===== src/rtl/clock_step_controller.sv =====
// Enable-pulse generator with free-running (RUN) and single-period (STEP) modes.
// Optional 16-bit pulse counter output is built when CLKCTL_PULSE_COUNT_EN is defined.
module clock_step_controller #(
  parameter int DIV_W   = 8,
  parameter int DIV_RST = 1
) (
  input  logic             clk,
  input  logic             rst_n,
  input  logic             run,
  input  logic             step,
  input  logic [DIV_W-1:0] div_val,
  input  logic             div_load,
  output logic             clk_en,
  output logic             step_done,
  output logic             running
`ifdef CLKCTL_PULSE_COUNT_EN
  ,
  output logic [15:0]      pulse_cnt
`endif
);

  typedef enum logic [1:0] {
    S_IDLE = 2'd0,
    S_RUN  = 2'd1,
    S_STEP = 2'd2
  } state_t;

  state_t           state_q, state_d;
  logic [DIV_W-1:0] cnt_q, cnt_d;
  logic [DIV_W-1:0] div_cur_q, div_cur_d;
  logic [DIV_W-1:0] div_pend_q, div_pend_d;
  logic             pending_q, pending_d;
  logic             clk_en_q, clk_en_d;
  logic             step_done_q, step_done_d;
  logic             boundary;

  assign boundary = (cnt_q == div_cur_q);

  always_comb begin
    state_d     = state_q;
    cnt_d       = cnt_q;
    div_cur_d   = div_cur_q;
    div_pend_d  = div_pend_q;
    pending_d   = pending_q;
    clk_en_d    = 1'b0;
    step_done_d = 1'b0;

    case (state_q)
      S_IDLE: begin
        cnt_d = '0;
        if (run) begin
          state_d = S_RUN;
        end else if (step) begin
          state_d = S_STEP;
        end
        if (div_load) begin
          div_cur_d = div_val;
          pending_d = 1'b0;
        end
      end

      S_RUN, S_STEP: begin
        if (boundary) begin
          cnt_d    = '0;
          clk_en_d = 1'b1;
          if (state_q == S_STEP) begin
            step_done_d = 1'b1;
            state_d     = S_IDLE;
          end else if (!run) begin
            state_d = S_IDLE;
          end
          // A load landing on the boundary wins over any older pending ratio.
          if (div_load) begin
            div_cur_d = div_val;
            pending_d = 1'b0;
          end else if (pending_q) begin
            div_cur_d = div_pend_q;
            pending_d = 1'b0;
          end
        end else begin
          cnt_d = cnt_q + DIV_W'(1);
          if (div_load) begin
            div_pend_d = div_val;
            pending_d  = 1'b1;
          end
        end
      end

      default: begin
        state_d = S_IDLE;
        cnt_d   = '0;
      end
    endcase
  end

  always_ff @(posedge clk or negedge rst_n) begin
    if (!rst_n) begin
      state_q     <= S_IDLE;
      cnt_q       <= '0;
      div_cur_q   <= DIV_W'(DIV_RST);
      div_pend_q  <= '0;
      pending_q   <= 1'b0;
      clk_en_q    <= 1'b0;
      step_done_q <= 1'b0;
    end else begin
      state_q     <= state_d;
      cnt_q       <= cnt_d;
      div_cur_q   <= div_cur_d;
      div_pend_q  <= div_pend_d;
      pending_q   <= pending_d;
      clk_en_q    <= clk_en_d;
      step_done_q <= step_done_d;
    end
  end

  assign clk_en    = clk_en_q;
  assign step_done = step_done_q;
  assign running   = (state_q != S_IDLE);

`ifdef CLKCTL_PULSE_COUNT_EN
  logic [15:0] pulse_cnt_q, pulse_cnt_d;

  // Counts pulses already issued; wraps naturally at 16 bits.
  always_comb begin
    pulse_cnt_d = pulse_cnt_q + 16'(clk_en_q);
  end

  always_ff @(posedge clk or negedge rst_n) begin
    if (!rst_n) begin
      pulse_cnt_q <= '0;
    end else begin
      pulse_cnt_q <= pulse_cnt_d;
    end
  end

  assign pulse_cnt = pulse_cnt_q;
`endif

endmodule

===== config.mk =====
export PLATFORM = ihp-sg13g2
export DESIGN_NAME = clock_step_controller
export DESIGN_NICKNAME = d
export VERILOG_FILES = /design/src/rtl/clock_step_controller.sv
export SDC_FILE = /design/constraint.sdc
export NUM_CORES = 1
export LEC_CHECK = 0
export BUFFER_PORTS_ARGS = -buffer_cell sg13g2_buf_2
export CORE_MARGIN = 24
export CORE_UTILIZATION = 55
export CTS_CLUSTER_SIZE = 7
export DETAILED_ROUTE_END_ITERATION = 8
export PLACE_DENSITY = 0.86
export REMOVE_ABC_BUFFERS = 1
export SLEW_MARGIN = 20
export SYNTH_ARGS = -nofsm -noshare
export SYNTH_HDL_FRONTEND = slang
export SYNTH_SLANG_ARGS = --single-unit

===== constraint.sdc =====
create_clock -name clk -period 2.3 [get_ports clk]
set_input_delay 0.345 -clock clk [delete_from_list [all_inputs] [get_ports clk]]
set_output_delay 0.345 -clock clk [all_outputs]
set_load 0.005 [all_outputs]

==> run summary, run 1 <==
# Taps = 0
Crit path capture type = register
Crit path kind = register to register
Synth cell types = 22
Post-CTS Setup Bufs = 0
Worst setup SP type = register
# DRC = 0
Dominant synthesized flop cell = dfrbpq_1
HP Class = primary input to async pin
Placed Cells = 128
Vias = 857
Setup Skew = 0.00580 ns
Yosys Warn Count = 1
Die X-Extent = 115 um
Total wire length = 3440 um
Final worst slack = 1.12 ns
Non-filler cells, final = 140
Total grt overflow = 0
Pre-CTS WS = 1.15 ns
Setup Viol. Count Final = 0
Slew at the pin closest to its max-slew limit = 0.236 ns
Total CTS buffers = 9
Ratio of cells with drive above 1 in the final layout = 21.4%
Max-fanout violation count = 0
Post-route ant nets = 0
RSZ-0062 raised after global routing = no
Avg Inst Size Synth = 22.8 um^2
CTS resizes = 0
CTS tree = done
Fin. max-slew vios = 0
LEAKAGE = 116 nW
Clock Sinks = 29
Gpl congestion = 0.461
Status = finished, final reports clean
Final net count = 152
Critical path fanouts, max = 8
Mapped Cells = 108
Commonest cells post-synth = dfrbpq_1 (29), mux2_1 (23), nor2_1 (13), xor2_1 (11), xnor2_1 (5)
CTS H-tree depth = 3
Final Hold Fails = 0
Max Freq = 850 MHz
I/O pin count = 16
1st-pass router iterations = 4
Tot GR Track Use = 4.23%
Area Growth Syn to Fin = 10.3%
Die area = 13200 um^2
Synth area leaders = dfrbpq_1 (58%), mux2_1 (17%), xor2_1 (6.5%)
Cell area after synthesis = 2460 um^2
Max_slew headroom = 90.6%
Antenna diode count = 0
Initial drt markers = 39
Top cell type by total area after synthesis = dfrbpq_1
Per-cell routed wire length = 24.5 um
Min cycle time layout = 1.18 ns
Required @ worst endpoint = 2.40 ns
CORE AREA = 4290 um^2
First-pass GRT wire length = 5750 um
Worst-skew pair later-pin latency = 0.22 ns
Largest net degree at the start of global routing = 9
Count of buffers from port buffering = 15
Core Rows = 17
Number of synthesized register bits = 29
Clock buffer depth = 2
Buf/Inv on CP = 0
Crit path cell chain = xor2_1, nor4_2, a21o_2, nand2_2, mux2_1
Final setup TNS = 0 ns
Worst-path clk slew = 0.05 ns
Pwr Density = 561 nW/um^2
Critical path's top delay family = simple AND/OR/NAND/NOR gates
Worst EP arrival = 1.27 ns
Critical path's largest stage delay = 0.23 ns
Seq/Total Area, Yosys = 57.8%
Final period util = 51.1%
Initial Utilization = 57.3%
Count leader, synth = dfrbpq_1
Via density = 6.12
CTS Hold Bufs = 0
Antenna violations before repair = 0
CTS Root Cell = buf_2
IR drop worst, VDD = 3.20 mV
Hpwl dp = 2660 um
Top cell type's share of synthesized area = 57.8%
Crit path max-delay cell type = dfrbpq_1
Vias in the first global route = 926
DIE HEIGHT = 115 um
Max Cap Viol = 0
final cells by class:
cell class              instances  area (um^2)
clock buffers                   9         81.6
clock inverters                 3         16.3
fillers                       198         1570
inverters                       2         10.9
multi-input cells              76         1000
flip-flops and latches         29         1420
repair buffers                 21          180
cell usage in the layout, fill, tap and decap left out:
cell type	n
a21o_2	1
a21oi_1	3
a22oi_1	1
and2_1	1
and4_1	1
buf_1	6
buf_2	24
dfrbpq_1	29
inv_1	5
mux2_1	23
nand2_1	3
nand2_2	1
nand2b_1	1
nand3_1	2
nand3b_1	1
nor2_1	13
nor2_2	2
nor3_1	2
nor4_2	2
o21ai_1	2
or2_1	1
xnor2_1	5
xor2_1	11
metrics by stage:
stage / total power [mW] / hold slack [ns] / utilization, % / instance area, um^2
4_1_cts: 1.53 / 0.297 / 63.3 / 2710
3_3_place_gp: 1.32 / 0.298 / 61.0 / 2610
2_1_floorplan: 1.26 / 0.289 / - / 2430
6_report: 1.52 / 0.306 / 63.3 / 2710
3_5_place_dp: 1.34 / 0.311 / 61.0 / 2610
5_1_grt: 1.61 / 0.268 / 63.3 / 2710
cell families after synthesis:
group           Yosys count  synth area share [%]
buf+inv                   3                  1.40
simple gates             30                  11.5
flops                    29                  57.8
compound gates            7                  2.88
mux                      23                  17.0
xor+xnor                 16                  9.45
worst register-to-register path, stage delays in order (launching register included):
cell,delay (ns)
dfrbpq_1,0.23
xor2_1,0.13
nor4_2,0.20
a21o_2,0.17
nand2_2,0.15
mux2_1,0.18
per-layer routing:
| metal | wire [um] | GRT usage (%) |
|---|---|---|
| Metal2 | 1990 | 11.9 |
| Metal3 | 1380 | 5.80 |
| Metal4 | 50 | 0 |
| Metal5 | 16 | 0 |
worst paths after layout:
path / startpoint / to / slack (ns) / cells after the start
setup / recovery: cnt_q[1] / div_cur_q[6] / 1.12 / 5
hold / removal: rst_n / div_cur_q[1] / 0.31 / 1
setup reg to reg: cnt_q[1] / div_cur_q[6] / 1.12 / 5
hold reg to reg: div_pend_q[6] / div_pend_q[6] / 0.32 / 1
max in group asynchronous: rst_n / cnt_q[7] / 1.47 / 3
min in group clk: run / state_q[0] / 0.31 / 3
where the power goes:
part | switching [mW] | total, mW | internal (mW)
Clock | 0.107 | 0.187 | 0.0803
Combinational | 0.130 | 0.326 | 0.196
Sequential | 0.0945 | 1.01 | 0.913
Total | 0.331 | 1.52 | 1.19
registers in the layout, indices dropped and copies added, names as in the netlist:
register,cells
clk_en,1
cnt_q,8
div_cur_q,8
div_pend_q,8
pending_q,1
state_q,2
step_done,1
Note: power is estimated with default switching activity, not from simulation.
==> inputs of run 2 (changes only) <==
- ABC_AREA: unset -> 1
- PLACE_DENSITY: 0.86 -> 0.85
- clock period: 2.3 -> 1.1 ns (I/O delays scaled with it)
==> run 2 against run 1 <==
  * Utilization rose by 5.3 points
  * Setup slack got worse by 1.0 ns
  * Clock-buffer cell count is the same
  * Sequential power is 110% higher
  * Combinational power grew to 3.7 times the previous value
  * Register-to-register slack worse by 1.0 ns
==> run summary, run 2 <==
Status = finished, final reports clean
Reg2Reg Setup Slack = 0.08 ns (-1.04 ns)
WL Metal3 = 1690 um (+23%)
Area Growth Syn to Fin = 14.9%
Max Freq = 982 MHz (+15%)
Vias in the first global route = 1265 (+37%)
Dominant synthesized flop cell = dfrbpq_1
LEAKAGE = 103 nW (-12%)
Worst EP arrival = 1.12 ns (-0.15 ns)
Reg2Reg Depth = 8 (+3)
Largest net degree at the start of global routing = 9 (unchanged)
Top cell type by total area after synthesis = dfrbpq_1
Number of synthesized register bits = 29 (unchanged)
HP Class = primary input to register
Synth cell types = 18 (-18%)
Max_slew headroom = 91.2% (+0.62 points)
Gpl congestion = 0.465 (+0.69%)
Via density = 5.55 (-9.3%)
Initial drt markers = 114 (+190%)
Avg Inst Size Synth = 15.1 um^2 (-34%)
Most frequent cells in the layout = nand2_1 (55), dfrbpq_1 (26), buf_2 (22)
Worst setup SP type = register
Per-cell routed wire length = 19.5 um (-21%)
CTS H-tree depth = 3 (unchanged)
Max Cap Viol = 0 (unchanged)
Die area = 13800 um^2 (+4.9%)
Worst-path clk slew = 0.04 ns (about the same)
# Taps = 0 (unchanged)
Clock buffer depth = 2 (unchanged)
Slew at the pin closest to its max-slew limit = 0.220 ns (-0.0155 ns)
Reg-to-Reg Start = cnt_q[5]
Worst-skew pair later-pin latency = 0.22 ns (about the same)
Setup Viol. Count Final = 0 (unchanged)
Commonest non-fill, non-tap cell in the layout = nand2_1
Placed Cells = 204 (+59%)
Clock Sinks = 29 (unchanged)
Required @ worst endpoint = 1.20 ns (-1.20 ns)
Hpwl dp = 3420 um (+29%)
Antenna violations before repair = 0 (unchanged)
Min-delay src = div_val[4]
# DRC = 0 (unchanged)
Count leader, synth = nand2_1
Critical path fanouts, max = 7 (-1)
Seq/Total Area, Yosys = 53.2% (-4.6 points)
Total CTS buffers = 9 (unchanged)
Min cycle time layout = 1.02 ns (-0.157 ns)
First-pass GRT wire length = 7270 um (+27%)
Core Rows = 17 (unchanged)
Initial Utilization = 59.7% (+2.3 points)
CORE AREA = 4470 um^2 (+4.3%)
Largest regs = cnt_q x8, div_cur_q x8, div_pend_q x8
DIE HEIGHT = 118 um (+2.4%)
Hold path depth = 3
Synth area leaders = dfrbpq_1 (53%), nand2_1 (15%), xnor2_1 (3.8%)
Yosys Warn Count = 1 (unchanged)
WL Metal2 = 2470 um (+24%)
Die X-Extent = 118 um (+2.4%)
Worst Setup SP = cnt_q[5]
Total wire length = 4250 um (+24%)
CTS Root Cell = buf_4
DR WL Metal4 = 90 um (+80%)
1st-pass router iterations = 4 (unchanged)
Final net count = 230 (+51%)
IR drop worst, VDD = 7.51 mV (+130%)
I/O pin count = 16 (unchanged)
Pwr Density = 1270 nW/um^2 (+130%)
Post-route ant nets = 0 (unchanged)
Top cell type's share of synthesized area = 53.2% (-4.6 points)
Final period util = 92.6% (+41 points)
Ratio of cells with drive above 1 in the final layout = 19.7% (-1.7 points)
Commonest cells post-synth = nand2_1 (56), dfrbpq_1 (29), inv_1 (17), nor2_1 (11)
Non-filler cells, final = 218 (+56%)
Final Hold Fails = 0 (unchanged)
Fin. max-slew vios = 0 (unchanged)
CTS tree = done
Mapped Cells = 177 (+64%)
RSZ-0062 raised after global routing = yes
Max-fanout violation count = 0 (unchanged)
Crit path kind = register to register
Final worst slack = 0.0812 ns (-1.04 ns)
Crit path capture type = register
Cell area after synthesis = 2670 um^2 (+8.6%)
Antenna diode count = 0 (unchanged)
Top Layer Used = Metal4
Setup Skew = 0.00599 ns (+0.000195 ns)
Total grt overflow = 0 (unchanged)
Vias = 1210 (+41%)
Pre-CTS WS = -0.0199 ns (-1.17 ns)
Count of buffers from port buffering = 15 (unchanged)
Tot GR Track Use = 4.83% (+0.59 points)
-- run 2: worst max-delay path, stage by stage, from the launching register on --
cell and delay [ns]:
dfrbpq_1 0.22, xnor2_1 0.11, nand2_1 0.07, nor2_1 0.08, nand2_2 0.09, nand2_2 0.09
buf_2 0.11, nand3_1 0.07, nand2_1 0.05
-- run 2: report_power, final --
part	switching (mW)	total [mW]	internal, mW
clock network	0.254	0.560	0.306
registers	0.147	2.12	1.97
logic	0.710	1.22	0.509
total	1.11	3.90	2.79
-- run 2: path summary, 6_finish.rpt --
kind	endpoint
max in group asynchronous	state_q[1]
worst max register to register	div_cur_q[7]
min in group asynchronous	div_pend_q[5]
worst min register to register	cnt_q[0]
worst max-delay path	div_cur_q[7]
worst min-delay path	div_pend_q[4]
-- run 2: cell families (layout without fill, tap and decap cells) --
family / count (synthesis) / after routing / share of synthesized area, %
AOI/OAI and AO/OA: 10 / 10 / 3.81
xor gates and xnor gates: 9 / 9 / 4.89
and+or+nand+nor: 106 / 106 / 32.5
DFF: 29 / 29 / 53.2
buffers and inverters: 23 / 64 / 5.57
-- run 2: per-layer routing --
| layer | vias up | global-route usage (%) |
|---|---|---|
| Metal5 | - | 0 |
| Metal4 | 0 | 0 |
| Metal3 | 20 | 7.40 |
| Metal2 | 522 | 12.5 |
| Metal1 | 668 | - |
-- run 2: area by class of cell --
type	instances	area, um^2
Sequential cell	29	1430
Fill cell	224	1410
Multi-Input combinational cell	125	1110
Timing Repair Buffer	35	294
Clock buffer	9	131
Inverter	17	92.5
Clock inverter	3	16.3
-- run 2: through the flow --
stage | power [mW] | utilization, % | setup TNS, ns | hold WS, ns | instance area, um^2
6_report | 3.90 | 68.6 | 0 | 0.139 | 3070
5_1_grt | 4.17 | 68.6 | -0.00697 | 0.126 | 3070
4_1_cts | 3.88 | 68.1 | 0 | 0.133 | 3050
3_5_place_dp | 3.29 | 64.5 | -0.0759 | 0.285 | 2880
3_3_place_gp | 3.21 | 64.5 | 0 | 0.277 | 2880
2_1_floorplan | 2.89 | - | -1.46 | 0.262 | 2610
-- run 2: timing repair --
item / in CTS / in global routing
setup buffers: 2 / 0
resized for setup: 0 / 9
setup endpoints to repair: 11 / 17
pin swaps: 1 / 1
hold buffers: 0 / 0
==> inputs of run 3 (changes only) <==
- REMOVE_ABC_BUFFERS: 1 -> unset
==> run 3 against run 2 <==
  * Die area unchanged
  * Register-to-register slack got worse by 0.03 ns
  * Design area unchanged
  * Clock skew about the same
  * Wire length increased by 5.7%
==> run summary, run 3 (same netlist as run 2, synthesis figures left out) <==
Vias in the first global route = 1233 (-2.5%)
Clock Sinks = 29 (unchanged)
Max Cap Viol = 0 (unchanged)
CORE AREA = 4470 um^2 (unchanged)
Initial drt markers = 155 (+36%)
IR drop worst, VDD = 10.6 mV (+40%)
Fill count = 211 (-5.8%)
Crit path cell chain = xor2_1, buf_2, nand2_2, buf_1, nor2b_1, a21oi_1, nand3_1, nand2_1
Gpl congestion = 0.480 (+3.4%)
Max Freq = 954 MHz (-2.8%)
CTS H-tree depth = 3 (unchanged)
Pwr Density = 1280 nW/um^2 (+0.70%)
Clock buffer depth = 2 (unchanged)
Min cycle time layout = 1.05 ns (+0.0294 ns)
Vias = 1276 (+5.5%)
Max_slew headroom = 91.1% (-0.16 points)
HP Class = primary input to register
1st-pass router iterations = 4 (unchanged)
Required @ worst endpoint = 1.20 ns (about the same)
Area after DPL = 2870 um^2 (-0.57%)
Antenna diode count = 0 (unchanged)
Final net count = 229 (-0.43%)
Post-route ant nets = 0 (unchanged)
Worst EP arrival = 1.15 ns (+0.03 ns)
Worst-skew pair later-pin latency = 0.22 ns (about the same)
Worst setup SP type = register
Most frequent cells in the layout = nand2_1 (55), dfrbpq_1 (22), buf_2 (22)
Count of buffers from port buffering = 15 (unchanged)
LEAKAGE = 107 nW (+3.7%)
DIE HEIGHT = 118 um (unchanged)
Area Growth Syn to Fin = 14.9% (unchanged)
Ratio of cells with drive above 1 in the final layout = 21.7% (+1.9 points)
Setup Viol. Count Final = 0 (unchanged)
Hpwl dp = 3430 um (+0.33%)
Crit path max-delay cell type = dfrbpq_2
Max-fanout violation count = 0 (unchanged)
Crit path kind = register to register
Critical path fanouts, max = 7 (unchanged)
Synth Net Count = 190
Fin. max-slew vios = 0 (unchanged)
Initial Utilization = 59.7% (unchanged)
Via density = 5.88 (+5.9%)
Setup Skew = 0.00621 ns (+0.000223 ns)
Multi-input logic area = 1110 um^2 (unchanged)
Core Rows = 17 (unchanged)
CTS tree = done
Die X-Extent = 118 um (unchanged)
Storage element area = 1430 um^2 (+0.51%)
RSZ-0062 raised after global routing = no
Largest regs = cnt_q x8, div_cur_q x8, div_pend_q x8
Commonest non-fill, non-tap cell in the layout = nand2_1
Status = finished, final reports clean
Total wire length = 4500 um (+5.7%)
I/O pin count = 16 (unchanged)
Die area = 13800 um^2 (unchanged)
Slew at the pin closest to its max-slew limit = 0.224 ns (+0.00405 ns)
Placed Cells = 202 (-0.98%)
Tot GR Track Use = 4.83% (+0.0073 points)
# Taps = 0 (unchanged)
Total grt overflow = 0 (unchanged)
# DRC = 0 (unchanged)
Crit path capture type = register
Per-cell routed wire length = 20.7 um (+6.2%)
Final Hold Fails = 0 (unchanged)
CTS Root Cell = buf_4
Antenna violations before repair = 0 (unchanged)
Hold WS = 0.141 ns (+0.00180 ns)
CTS Hold Bufs = 0 (unchanged)
Final Cell Area = 3070 um^2 (unchanged)
Critical path's largest stage delay = 0.20 ns (-0.02 ns)
Final period util = 95.3% (+2.7 points)
First-pass GRT wire length = 7300 um (+0.39%)
Total CTS buffers = 9 (unchanged)
Worst-path clk slew = 0.04 ns (about the same)
Largest net degree at the start of global routing = 9 (unchanged)
Non-filler cells, final = 217 (-0.46%)
==> run 3: changes by cell type in the layout (fill, tap and decap cells not counted), sizes merged <==
cell / change
buf: -1
==> run 3: cell type report <==
class                      instances  area share (%)
sequential                        29            46.7
timing repair buffer              34            9.35
clock buffer                       9            4.26
multi-input combinational        125            36.1
clock inverter                     3           0.533
inverter                          17            3.02
==> run 3: worst max-delay path: cells and delay by family (launching register included) <==
family,cells,cell delay [ns]
simple gates,4,0.26
xor+xnor,1,0.10
compound gates,1,0.10
buf+inv,2,0.25
flops,1,0.20
==> run 3: final timing paths <==
check	slack [ns]	endpoint	depth (start not counted)	start
setup / recovery	0.05	div_cur_q[0]	8	state_q[1]
hold / removal	0.14	div_pend_q[2]	3	div_val[2]
setup reg to reg	0.05	div_cur_q[0]	8	state_q[1]
hold reg to reg	0.28	step_done	1	state_q[0]
max in group asynchronous	0.64	step_done	2	rst_n
min in group asynchronous	0.17	div_pend_q[7]	1	rst_n
==> run 3: power breakdown <==
group	total, mW	switching, mW	internal (mW)
clock	0.564	0.257	0.307
sequential	2.11	0.142	1.97
combinational	1.25	0.738	0.510
total	3.93	1.14	2.79
==> run 3: layer usage <==
metal   GRT usage (%)  vias to the layer above  share of wire [%]  wire [um]
Metal3           7.28                       52                 41       1840
Metal2           12.5                      552                 52       2320
Metal4          0.168                        5                6.8        307
Metal1              -                      667                  -          -
Metal5              0                        -               0.53         24
==> run 3: repair_timing <==
item	4_1_cts	5_1_grt
gates resized for setup	0	14
setup endpoints to repair	16	26
cloned	0	0
pin swaps	1	3
setup buffers	1	2
==> run 3: through the flow <==
step	power (mW)	TNS [ns]	worst slack (ns)	util [%]
after floorplan	2.96	0	0.125	-
after global placement	3.20	0	0.0607	64.1
after detailed placement	3.26	-0.238	-0.0437	64.1
after CTS	3.86	0	0.0335	67.6
after global routing	4.18	0	0.000361	68.6
final	3.93	0	0.0518	68.6
